**src/rtl/if_stage.sv**
```systemverilog
// if_stage: fetch stage with one-outstanding req/gnt/rvalid port and a credit-limited queue to decode.
// FETCH_MISALIGN_CHK_EN adds inst_misalign; a misaligned redirect yields one flagged NOP and halts fetch.
module if_stage #(
   parameter logic [63:0] PC_RESET    = 64'h0000_0000_8000_0000,
   parameter int          QUEUE_DEPTH = 2
) (
   input  logic        clk,
   input  logic        rst,
   input  logic        redirect_valid,
   input  logic [63:0] redirect_pc,
   output logic        imem_req,
   output logic [63:0] imem_addr,
   input  logic        imem_gnt,
   input  logic        imem_rvalid,
   input  logic [31:0] imem_rdata,
   output logic        inst_valid,
   output logic [31:0] inst,
   output logic [63:0] inst_addr,
`ifdef FETCH_MISALIGN_CHK_EN
   output logic        inst_misalign,
`endif
   input  logic        id_ready
);
   localparam int PW = $clog2(QUEUE_DEPTH);
   localparam logic [PW:0] DEPTH_C = (PW+1)'(QUEUE_DEPTH);
   typedef enum logic [1:0] {IDLE, REQ, WAIT, FLUSH} state_e;
   state_e        state_q, state_d;
   logic [63:0]   pc_q, pc_d;
   logic [PW-1:0] rd_q, rd_d, wr_q, wr_d, wa;
   logic [PW:0]   cnt_q, cnt_d;
   logic          halt_q, halt_d;
   logic [31:0]   inst_mem [QUEUE_DEPTH];
   logic [63:0]   addr_mem [QUEUE_DEPTH];
   logic          gnt_ok, push, pop, mis_redir, we;
   logic [31:0]   wd_inst;
   logic [63:0]   wd_addr;
`ifdef FETCH_MISALIGN_CHK_EN
   logic          mis_mem [QUEUE_DEPTH];
   assign mis_redir     = redirect_valid && (redirect_pc[1:0] != 2'b00);
   assign inst_misalign = inst_valid && mis_mem[rd_q];
`else
   assign mis_redir = 1'b0;
`endif
   assign imem_req   = (state_q == REQ) && !halt_q && (cnt_q < DEPTH_C);
   assign imem_addr  = pc_q;
   assign gnt_ok     = imem_req && imem_gnt;
   assign push       = (state_q == WAIT) && imem_rvalid;
   assign inst_valid = cnt_q != '0;
   assign pop        = inst_valid && id_ready;
   assign inst       = inst_valid ? inst_mem[rd_q] : 32'h0;
   assign inst_addr  = inst_valid ? addr_mem[rd_q] : 64'h0;
   always_comb begin
      state_d = state_q;
      pc_d    = pc_q;
      rd_d    = rd_q;
      wr_d    = wr_q;
      cnt_d   = cnt_q;
      halt_d  = halt_q;
      we      = 1'b0;
      wa      = wr_q;
      wd_inst = imem_rdata;
      wd_addr = pc_q - 64'd4;
      if (redirect_valid) begin
         // Any response still owed by memory belongs to the wrong path and must be swallowed in FLUSH.
         pc_d    = redirect_pc & ~64'd3;
         halt_d  = mis_redir;
         rd_d    = '0;
         wr_d    = PW'(mis_redir);
         cnt_d   = (PW+1)'(mis_redir);
         we      = mis_redir;
         wa      = '0;
         wd_inst = 32'h0000_0013;
         wd_addr = redirect_pc;
         state_d = (state_q == WAIT || state_q == FLUSH) ? (imem_rvalid ? REQ : FLUSH)
                                                          : (gnt_ok ? FLUSH : REQ);
      end else begin
         pc_d    = gnt_ok ? pc_q + 64'd4 : pc_q;
         we      = push;
         wr_d    = push ? wr_q + 1'b1 : wr_q;
         rd_d    = pop ? rd_q + 1'b1 : rd_q;
         cnt_d   = cnt_q + (PW+1)'(push) - (PW+1)'(pop);
         state_d = (state_q == IDLE) ? REQ :
                   (state_q == REQ)  ? (gnt_ok ? WAIT : REQ) :
                   imem_rvalid ? REQ : state_q;
      end
   end
   always_ff @(posedge clk or negedge rst) begin
      if (!rst) begin
         state_q <= IDLE;
         pc_q    <= PC_RESET;
         rd_q    <= '0;
         wr_q    <= '0;
         cnt_q   <= '0;
         halt_q  <= 1'b0;
      end else begin
         state_q <= state_d;
         pc_q    <= pc_d;
         rd_q    <= rd_d;
         wr_q    <= wr_d;
         cnt_q   <= cnt_d;
         halt_q  <= halt_d;
      end
   end
   always_ff @(posedge clk) begin
      if (we) begin
         inst_mem[wa] <= wd_inst;
         addr_mem[wa] <= wd_addr;
`ifdef FETCH_MISALIGN_CHK_EN
         mis_mem[wa]  <= mis_redir;
`endif
      end
   end
endmodule

```
**config.mk**
```make
export PLATFORM = ihp-sg13g2
export DESIGN_NAME = if_stage
export DESIGN_NICKNAME = d
export VERILOG_FILES = /design/src/rtl/if_stage.sv
export SDC_FILE = /design/constraint.sdc
export NUM_CORES = 1
export LEC_CHECK = 0
export BUFFER_PORTS_ARGS = -buffer_cell sg13g2_buf_2
export CORE_ASPECT_RATIO = 1.25
export CORE_MARGIN = 30
export CORE_UTILIZATION = 47
export CTS_BUF_LIST = sg13g2_buf_4
export CTS_CLUSTER_SIZE = 8
export DETAILED_ROUTE_END_ITERATION = 10
export HOLD_SLACK_MARGIN = 0.08
export PLACE_DENSITY = 0.67
export SLEW_MARGIN = 20
export SYNTH_ARGS = -nofsm -noshare
export SYNTH_HDL_FRONTEND = slang
export SYNTH_SLANG_ARGS = --single-unit
```
**constraint.sdc**
```tcl
create_clock -name clk -period 2.2 [get_ports clk]
set_input_delay 0.44 -clock clk [delete_from_list [all_inputs] [get_ports clk]]
set_output_delay 0.44 -clock clk [all_outputs]
set_load 0.005 [all_outputs]
```
# After elaboration in Yosys (flattened, before gate mapping)
# Memory sizes are Yosys's and may differ from the RTL's.
# Cells that the tools add are included.
[word_totals]
ramBits = 192
output_inout_bits = 162
in_bits = 102
ff_bits = 70
word_cells = 51
n_memories = 2
[memory_table]
columns = ["name", "words", "word_bits", "read_ports", "rd_clocked_by_memory_dff", "wr", "line", "text"]
rows = [
  ["addr_mem", 2, 64, 1, 0, 1, "33", "logic [63:0] addr_mem [QUEUE_DEPTH];"],
  ["inst_mem", 2, 32, 1, 0, 1, "32", "logic [31:0] inst_mem [QUEUE_DEPTH];"],
]
[classes]
order_cmp = 1
n_mux = 23
n_eq_ne = 3
reduce_logical = 11
add_sub_neg = 6
[op_table]
columns = ["op", "count"]
rows = [
  ["$mux 64", 4],
  ["$add 64x3->64 const B", 1],
  ["$mux 32", 2],
  ["$sub 64x3->64 const B", 1],
  ["$mux 2", 9],
  ["$mux 1", 8],
  ["$reduce_bool 2->1", 4],
  ["$eq 2x2->1 const B", 2],
  ["$logic_and 1x1->1", 4],
  ["$reduce_bool 4->1", 1],
  ["$add 1x1->1 const B", 2],
  ["$add 2x1->2", 1],
  ["$eq 2x1->1 const B", 1],
  ["$logic_not 2->1", 1],
  ["$lt 2x2->1 const B", 1],
  ["$sub 2x1->2", 1],
  ["$logic_or 1x1->1", 1],
]

# Longest topological paths before layout
# Gate-level depths: netlist (run 1).
[logic_depth]
word_depth = 7
mapped_depth = 10

# Worst setup path after synthesis (run 1)
# OpenSTA, ideal clock, no wires.
[synth_timing]
path_type = "flip-flop to flip-flop"
from = "register pc_q[4], in the netlist imem_addr[4]"
to = "register pc_q[63], in the netlist imem_addr[63]"
t_required_ns = 2.080
t_arrival_ns = 1.466
setup_ns = 0.120
period_less_slack_ns = 1.586
setup_slack_ns = 0.614
stages_incl_launch_ff = 11
cell_sequence = "dfrbpq_1 -> buf_1 -> and3_1 -> and4_1 -> buf_1 -> and4_1 -> buf_1 -> buf_8 -> nand4_1 -> or4_1 -> nand3_1"
[synth_between]
elab_chain_cells = 3
[synth_lines]
columns = ["item", "line", "text"]
rows = [
  ["start: declaration", "28", "logic [63:0] pc_q, pc_d;"],
  ["start signal: assignment", "97", "pc_q <= pc_d;"],
  ["$add 64x3->64", "77", "pc_d = gnt_ok ? pc_q + 64'd4 : pc_q;"],
  ["$mux 64", "77", ""],
  ["$mux 64", "63", "if (redirect_valid) begin"],
]
# Every way passes these cells. The select of a mux whose other input is x is not followed.
# A chain may end at the register's enable or synchronous reset.

# Final worst setup path (run 1)
[layout_timing]
from = "register rd_q"
to = "output inst_addr[23]"
[layout_between]
elab_chain_cells = 2
[layout_lines]
columns = ["item", "line", "text"]
rows = [
  ["start: declaration", "29", "logic [PW-1:0] rd_q, rd_d, wr_q, wr_d, wa;"],
  ["start signal: assignment", "98", "rd_q <= rd_d;"],
  ["$mem_v2 2x64", "--", ""],
  ["$mux 64", "51", "assign inst_addr = inst_valid ? addr_mem[rd_q] : 64'h0;"],
  ["end: declaration", "18", "output logic [63:0] inst_addr,"],
]
# Every way passes these cells.

==> results of run 1 <==
## metal layers
| metal | wire [um] | part of all wire (%) | vias up |
|---|---|---|---|
| Metal1 | - | - | 6282 |
| Metal2 | 29140 | 51 | 5373 |
| Metal4 | 1063 | 1.9 | 0 |
| Metal5 | 0 | 0 | - |
| Metal3 | 26570 | 47 | 162 |
## cells by family (layout without fill, tap and decap cells)
kind of cell / count (synthesis) / in the layout / synth area share [%]
flops: 260 / 260 / 50.47
buf+inv: 181 / 552 / 5.708
xor+xnor: 114 / 114 / 6.556
simple gates: 623 / 623 / 21.29
mux: 77 / 77 / 5.536
compound gates: 288 / 288 / 10.39
other cells: 2 / 194 / 0.05751
## flip-flops by register name (all words and copies together) (netlist names)
register,flops
addr_mem,128
inst_mem,64
imem_addr,62
cnt_q,2
state_q,2
rd_q,1
wr_q,1
## cells in the final DEF, fill, tap and decap left out, types with 15 or more instances in the layout
cell type	n
nand2b_1	109
buf_2	269
and2_1	15
nor2_1	31
nand2_1	288
buf_1	172
dfrbpq_1	260
a21oi_1	102
nand3_1	28
o21ai_1	183
nor3_1	30
tiehi	192
nand4_1	30
mux2_1	77
xor2_1	35
nor4_1	38
xnor2_1	79
inv_1	33
buf_4	60
## worst min-delay path: cells and delay by family
kind,cells,cell delay [ns]
AOI/OAI and AO/OA,1,0.04
and+or+nand+nor,1,0.03
buffers and inverters,1,0.06
## worst max-delay path by stage
stage	from	end	slack (ns)	cells after the start
after floorplan	imem_addr[4]	imem_addr[63]	0.61	10
after global placement	imem_addr[14]	imem_addr[41]	0.32	8
after detailed placement	imem_addr[18]	imem_addr[41]	0.32	9
after CTS	cnt_q[1]	inst_addr[49]	0.12	6
after global routing	rd_q	inst_addr[26]	0.003	6
final	rd_q	inst_addr[23]	0.23	6
## cell type report
| cell class | instances | area, um^2 | share of cell area, % |
|---|---|---|---|
| flip-flops and latches | 260 | 12740 | 42.31 |
| multi-input cells | 1102 | 11050 | 36.71 |
| repair buffers | 445 | 3756 | 12.48 |
| tie cells | 194 | 1408 | 4.677 |
| clock buffers | 57 | 827.4 | 2.748 |
| clock inverters | 29 | 210.5 | 0.6992 |
| inverters | 21 | 114.3 | 0.3797 |
## through the flow
stage	utilization, %	area, um^2
final	56.61	30100
after CTS	56.60	30100
after global placement	54.65	29060
after floorplan	-	26630
after global routing	56.61	30100
after detailed placement	54.65	29060
## power groups by stage
| stage | Sequential [mW] | Clock, mW | Combinational (mW) |
|---|---|---|---|
| after CTS | 7.66 | 2.25 | 1.15 |
| after floorplan | 7.60 | 0 | 0.851 |
| after global routing | 7.71 | 2.44 | 1.30 |
| final | 7.66 | 2.22 | 1.15 |
| after global placement | 7.72 | 0 | 1.10 |
| after detailed placement | 7.75 | 0 | 1.14 |
## timing repair
item / CTS / global route
setup endpoints to repair: 0 / 3
setup buffers: 0 / 0
gates resized for setup: 0 / 1
==> results.toml, run 1 <==
[outcome]
status = "finished, final reports clean"

[min_path]
worstHoldEndpoint = "imem_addr[45]"
min_path_cells = 3
min_from = "redirect_pc[45]"
hp-class = "primary input to register"

[synth]
ys_ff_latch = 260
syn_inst = 1545
synthFlopType = "dfrbpq_1"
yosysMostFrequentCell = "nand2_1"
synth.area.top_cells = "dfrbpq_1 (50%), nand2_1 (8.3%), o21ai_1 (6.6%)"
avgSynthCellArea_um2 = 16.34
ys_warn_count = 1
synthTopCellsByCount = "nand2_1 (288), dfrbpq_1 (260), o21ai_1 (183)"
synth.distinct_cells = 32
yosysSeqAreaShare_pct = 50.47
yosysTopAreaCellShare_pct = 50.47
synth_top_area_cell = "dfrbpq_1"
syn_area_mm2 = 0.02524

[power]
ir_worst_vdd_uv = 8548
clkPwrFrac_pct = 20.1
power_mw = 11.02
switching_share_pct = 19.13
power_frac_comb_pct = 10.4
leakage_nw = 1565
seqPwrFrac_pct = 69.5
netSwitchingPower_mw = 2.109
p_int_mw = 8.913
p_per_area_mw_per_mm2 = 366.2

[timing]
hold_ws_ns = 0.1975
finalCriticalPeriod_ns = 1.974
worst_slack_ns = 0.2255
rsz0062_at_grt = "false"
drv_slew = 0
hold_viol_final = 0
skew_ns = 0.02255
finalSetupTns_ns = 0
max_freq_mhz = 506.5
period_share_pct = 89.75
setup_viol = 0
drv_fanout = 0
slew-limit-headroom_pct = 87.20
tightest_slew_ns = 0.3210

[worst_setup_path]
slowest_stage = "dfrbpq_1"
r2r-end = "imem_addr[41]"
cp_num_buf_inv = 4
critical_path.cell_chain = "buf_1 > buf_1 > buf_1 > nand2b_1 > a21oi_1 > buf_2"
required_ns = 1.76
cp_top_family = "buffers and inverters"
cp_data_arrival_time_ns = 1.53
end_kind = "primary output"
crit_top_cell = "buf_1"
cp_slowest_stage_delay_ns = 0.31
reg2reg_from = "imem_addr[14]"
start_kind = "register"
crit_path_max_fanout = 8
r2r_setup_slack_ns = 0.28
r2r_cells = 8
crit_type = "register to primary output"

[layout]
nNetsFinal = 2179
final_cells = 2108
num_antenna_cells = 0
fillers = 3002
drive_gt1_share_pct = 16.65
syn2layout_area_growth_pct = 19.27

[place]
pre_cts_slack_ns = 0.3243
dp_cells = 2022
portBuffers = 259
dp_hpwl_mm = 46.28
gp_congestion = 0.5618

[clock_tree]
ctsHoldBuffers = 0
cts_max_level = 3
numCtsBuffers = 53
cts_sinks = 260
clk_latency_ns = 0.40
path_clk_slew_ns = 0.05
cts_tree = "done"
cts_root_buf = "buf_4"
clock_path_buffers = 3

[route]
wire_per_inst_um = 26.93
firstDrtPassIters = 5
routed_via_density = 5.606
routed_wirelength_mm = 56.77
via_count = 11820
drtIter0Drc = 599
antenna_left = 0
drc = 0

[global_routing]
grt_util_metal3_pct = 14.36
grt_first_pass_wirelength_mm = 85.77
grt.metal2_usage_pct = 20.11
grt_usage_pct = 8.523
grt_max_degree = 9
antenna_found_initial = 0
grt-busiest-layer = "Metal2"
grt_pass1_vias = 12330
grt_use_metal4_pct = 0.2110
grt-ovfl-total = 0

[floorplan]
io-pin-count = 264
nWellTaps = 0
die_h_um = 319.1
die_w_um = 267.3
start_util_pct = 47.46
rows = 68
core_mm2 = 0.05318
die_area_mm2 = 0.08528

[run]
maxCapViolCount = 0
Power figures use the tool's default switching activity.
==> run 2, diff against run 1 <==
--- a/config.mk
+++ b/config.mk
@@ -5,15 +5,15 @@
 export SDC_FILE = /design/constraint.sdc
 export NUM_CORES = 1
 export LEC_CHECK = 0
-export BUFFER_PORTS_ARGS = -buffer_cell sg13g2_buf_2
 export CORE_ASPECT_RATIO = 1.25
 export CORE_MARGIN = 30
 export CORE_UTILIZATION = 47
 export CTS_BUF_LIST = sg13g2_buf_4
 export CTS_CLUSTER_SIZE = 8
 export DETAILED_ROUTE_END_ITERATION = 10
+export DONT_BUFFER_PORTS = 1
 export HOLD_SLACK_MARGIN = 0.08
-export PLACE_DENSITY = 0.67
+export PLACE_DENSITY = 0.61
 export SLEW_MARGIN = 20
 export SYNTH_ARGS = -nofsm -noshare
 export SYNTH_HDL_FRONTEND = slang
==> run 2 against run 1 <==
Against the previous run:
- non-clock buffer count shrank 291
- register-to-register slack gained 0.04 ns
- via count shrank 8.5%
- clock skew shrank 0.00059 ns
- critical path type unchanged
- largest cell class unchanged
- highest routed layer unchanged
==> results.toml, run 2 (synthesis results as in run 1) <==
[place]
gp_congestion = 0.5619
dp_hpwl_mm = 43.87
portBuffers = 0
placed_area_mm2 = 0.02649
dp_cells = 1728

[floorplan]
rows = 68
core_mm2 = 0.05318
die_w_um = 267.3
io-pin-count = 264
die_h_um = 319.1
die_area_mm2 = 0.08528
start_util_pct = 47.46
nWellTaps = 0

[layout]
final-seq-area_mm2 = 0.01274
nNetsFinal = 1889
syn2layout_area_growth_pct = 9.044
num_antenna_cells = 0
fin_area_mm2 = 0.02752
final_cells = 1812
drive_gt1_share_pct = 4.801
multi_input_area_mm2 = 0.01105
fillers = 3075
largest_register_ffs = 128
regMostFlops = "addr_mem"
layout_commonest_cell = "nand2_1"
most-common-layout-cells = "nand2_1 (288), dfrbpq_1 (260), tiehi (192)"

[worst_setup_path]
r2r_setup_slack_ns = 0.32
cp_data_arrival_time_ns = 1.55
slowest_stage = "dfrbpq_1"
required_ns = 1.76
reg2reg_from = "imem_addr[5]"
crit_top_cell = "buf_1"
start_kind = "register"
startpoint = "rd_q"
critical_path.cell_chain = "buf_2 > buf_1 > buf_1 > nand2_1 > a21oi_1"
crit_path_max_fanout = 8
crit_type = "register to primary output"
end_kind = "primary output"
cp_slowest_stage_delay_ns = 0.35

[global_routing]
grt_use_metal4_pct = 0.1558
grt_usage_pct = 8.238
grt_max_degree = 125
grt.metal2_usage_pct = 19.00
grt_pass1_vias = 10930
grt-ovfl-total = 0
antenna_found_initial = 0
grt_first_pass_wirelength_mm = 80.65
grt_util_metal3_pct = 14.26
grt-busiest-layer = "Metal2"

[timing]
finalCriticalPeriod_ns = 1.994
period_share_pct = 90.62
drv_slew = 0
drv_fanout = 0
tightest_slew_ns = 0.3461
hold_viol_final = 0
skew_ns = 0.02196
finalSetupTns_ns = 0
max_freq_mhz = 501.6
setup_viol = 0
rsz0062_at_grt = "false"
slew-limit-headroom_pct = 86.20

[route]
wire_per_inst_um = 30.28
routed_wirelength_mm = 54.88
firstDrtPassIters = 4
routed_via_density = 5.969
drc = 0
antenna_left = 0
via_count = 10820
drtIter0Drc = 469

[min_path]
min_from = "redirect_pc[53]"
hp-class = "primary input to register"

[clock_tree]
cts.repair.resized = 0
numCtsBuffers = 54
clock_path_buffers = 3
clk_latency_ns = 0.41
cts_tree = "done"
cts_root_buf = "buf_4"
cts_max_level = 3
path_clk_slew_ns = 0.05
cts_sinks = 260

[power]
leakage_nw = 1706
p_per_area_mw_per_mm2 = 391.8
ir_worst_vdd_uv = 9281

[run]
maxCapViolCount = 0

[outcome]
status = "finished, final reports clean"
[run 2: cell count changes in the layout (fill, tap and decap cells not counted)]
cell	delta
inv_1	+4
nor2_1	+1
buf_1	-40
buf_8	+1
buf_4	+2
inv_2	-5
inv_4	-4
dlygate4sd3_1	+3
nor2_2	-1
buf_2	-257
[run 2: path summary, 6_finish.rpt]
| path | end | cells after the start |
|---|---|---|
| min in group asynchronous | imem_addr[23] | 0 |
| max in group asynchronous | imem_addr[15] | 0 |
| worst max-delay path | inst_addr[19] | 5 |
| worst max register to register | addr_mem[1][53] | 8 |
| worst min-delay path | imem_addr[53] | 2 |
| worst min register to register | addr_mem[1][1] | 1 |
[run 2: layer usage]
metal   vias up  wire (um)
Metal1     5691          -
Metal4        0       1330
Metal2     4981      26890
Metal3      144      26650
Metal5        -          0
[run 2: cell type report]
cell class / instances / share of cell area, %
clock buffer: 57 / 3.006
timing repair buffer: 154 / 4.490
tie: 194 / 5.116
clock inverter: 24 / 0.5538
inverter: 21 / 0.4153
multi-input combinational: 1102 / 40.14
sequential: 260 / 46.28
[run 2: power by group]
part	internal [mW]	switching, mW	total [mW]
registers	7.34	0.343	7.68
logic	0.445	0.479	0.924
clock network	0.995	1.18	2.17
[run 2: timing repair]
action / 4_1_cts / 5_1_grt
setup buffers: 0 / 0
hold buffers: 0 / 3
endpoints found under the hold margin: 0 / 3
[run 2: critical path: cells and delay by family, from the launching register on]
kind / cells / cell delay (ns)
AOI/OAI and AO/OA: 1 / 0.15
DFF: 1 / 0.35
and+or+nand+nor: 1 / 0.07
buffers and inverters: 3 / 0.58
[run 2: stage by stage]
step	power [mW]	hold slack, ns	setup WS (ns)	utilization [%]
floorplan	8.453	0.2546	0.6138	-
global placement	8.638	0.2638	0.3511	49.82
detailed placement	8.685	0.2648	0.3237	49.82
CTS	10.82	0.1041	0.1427	51.66
global route	11.21	0.08271	0.003800	51.75
finish	10.78	0.1292	0.2064	51.75
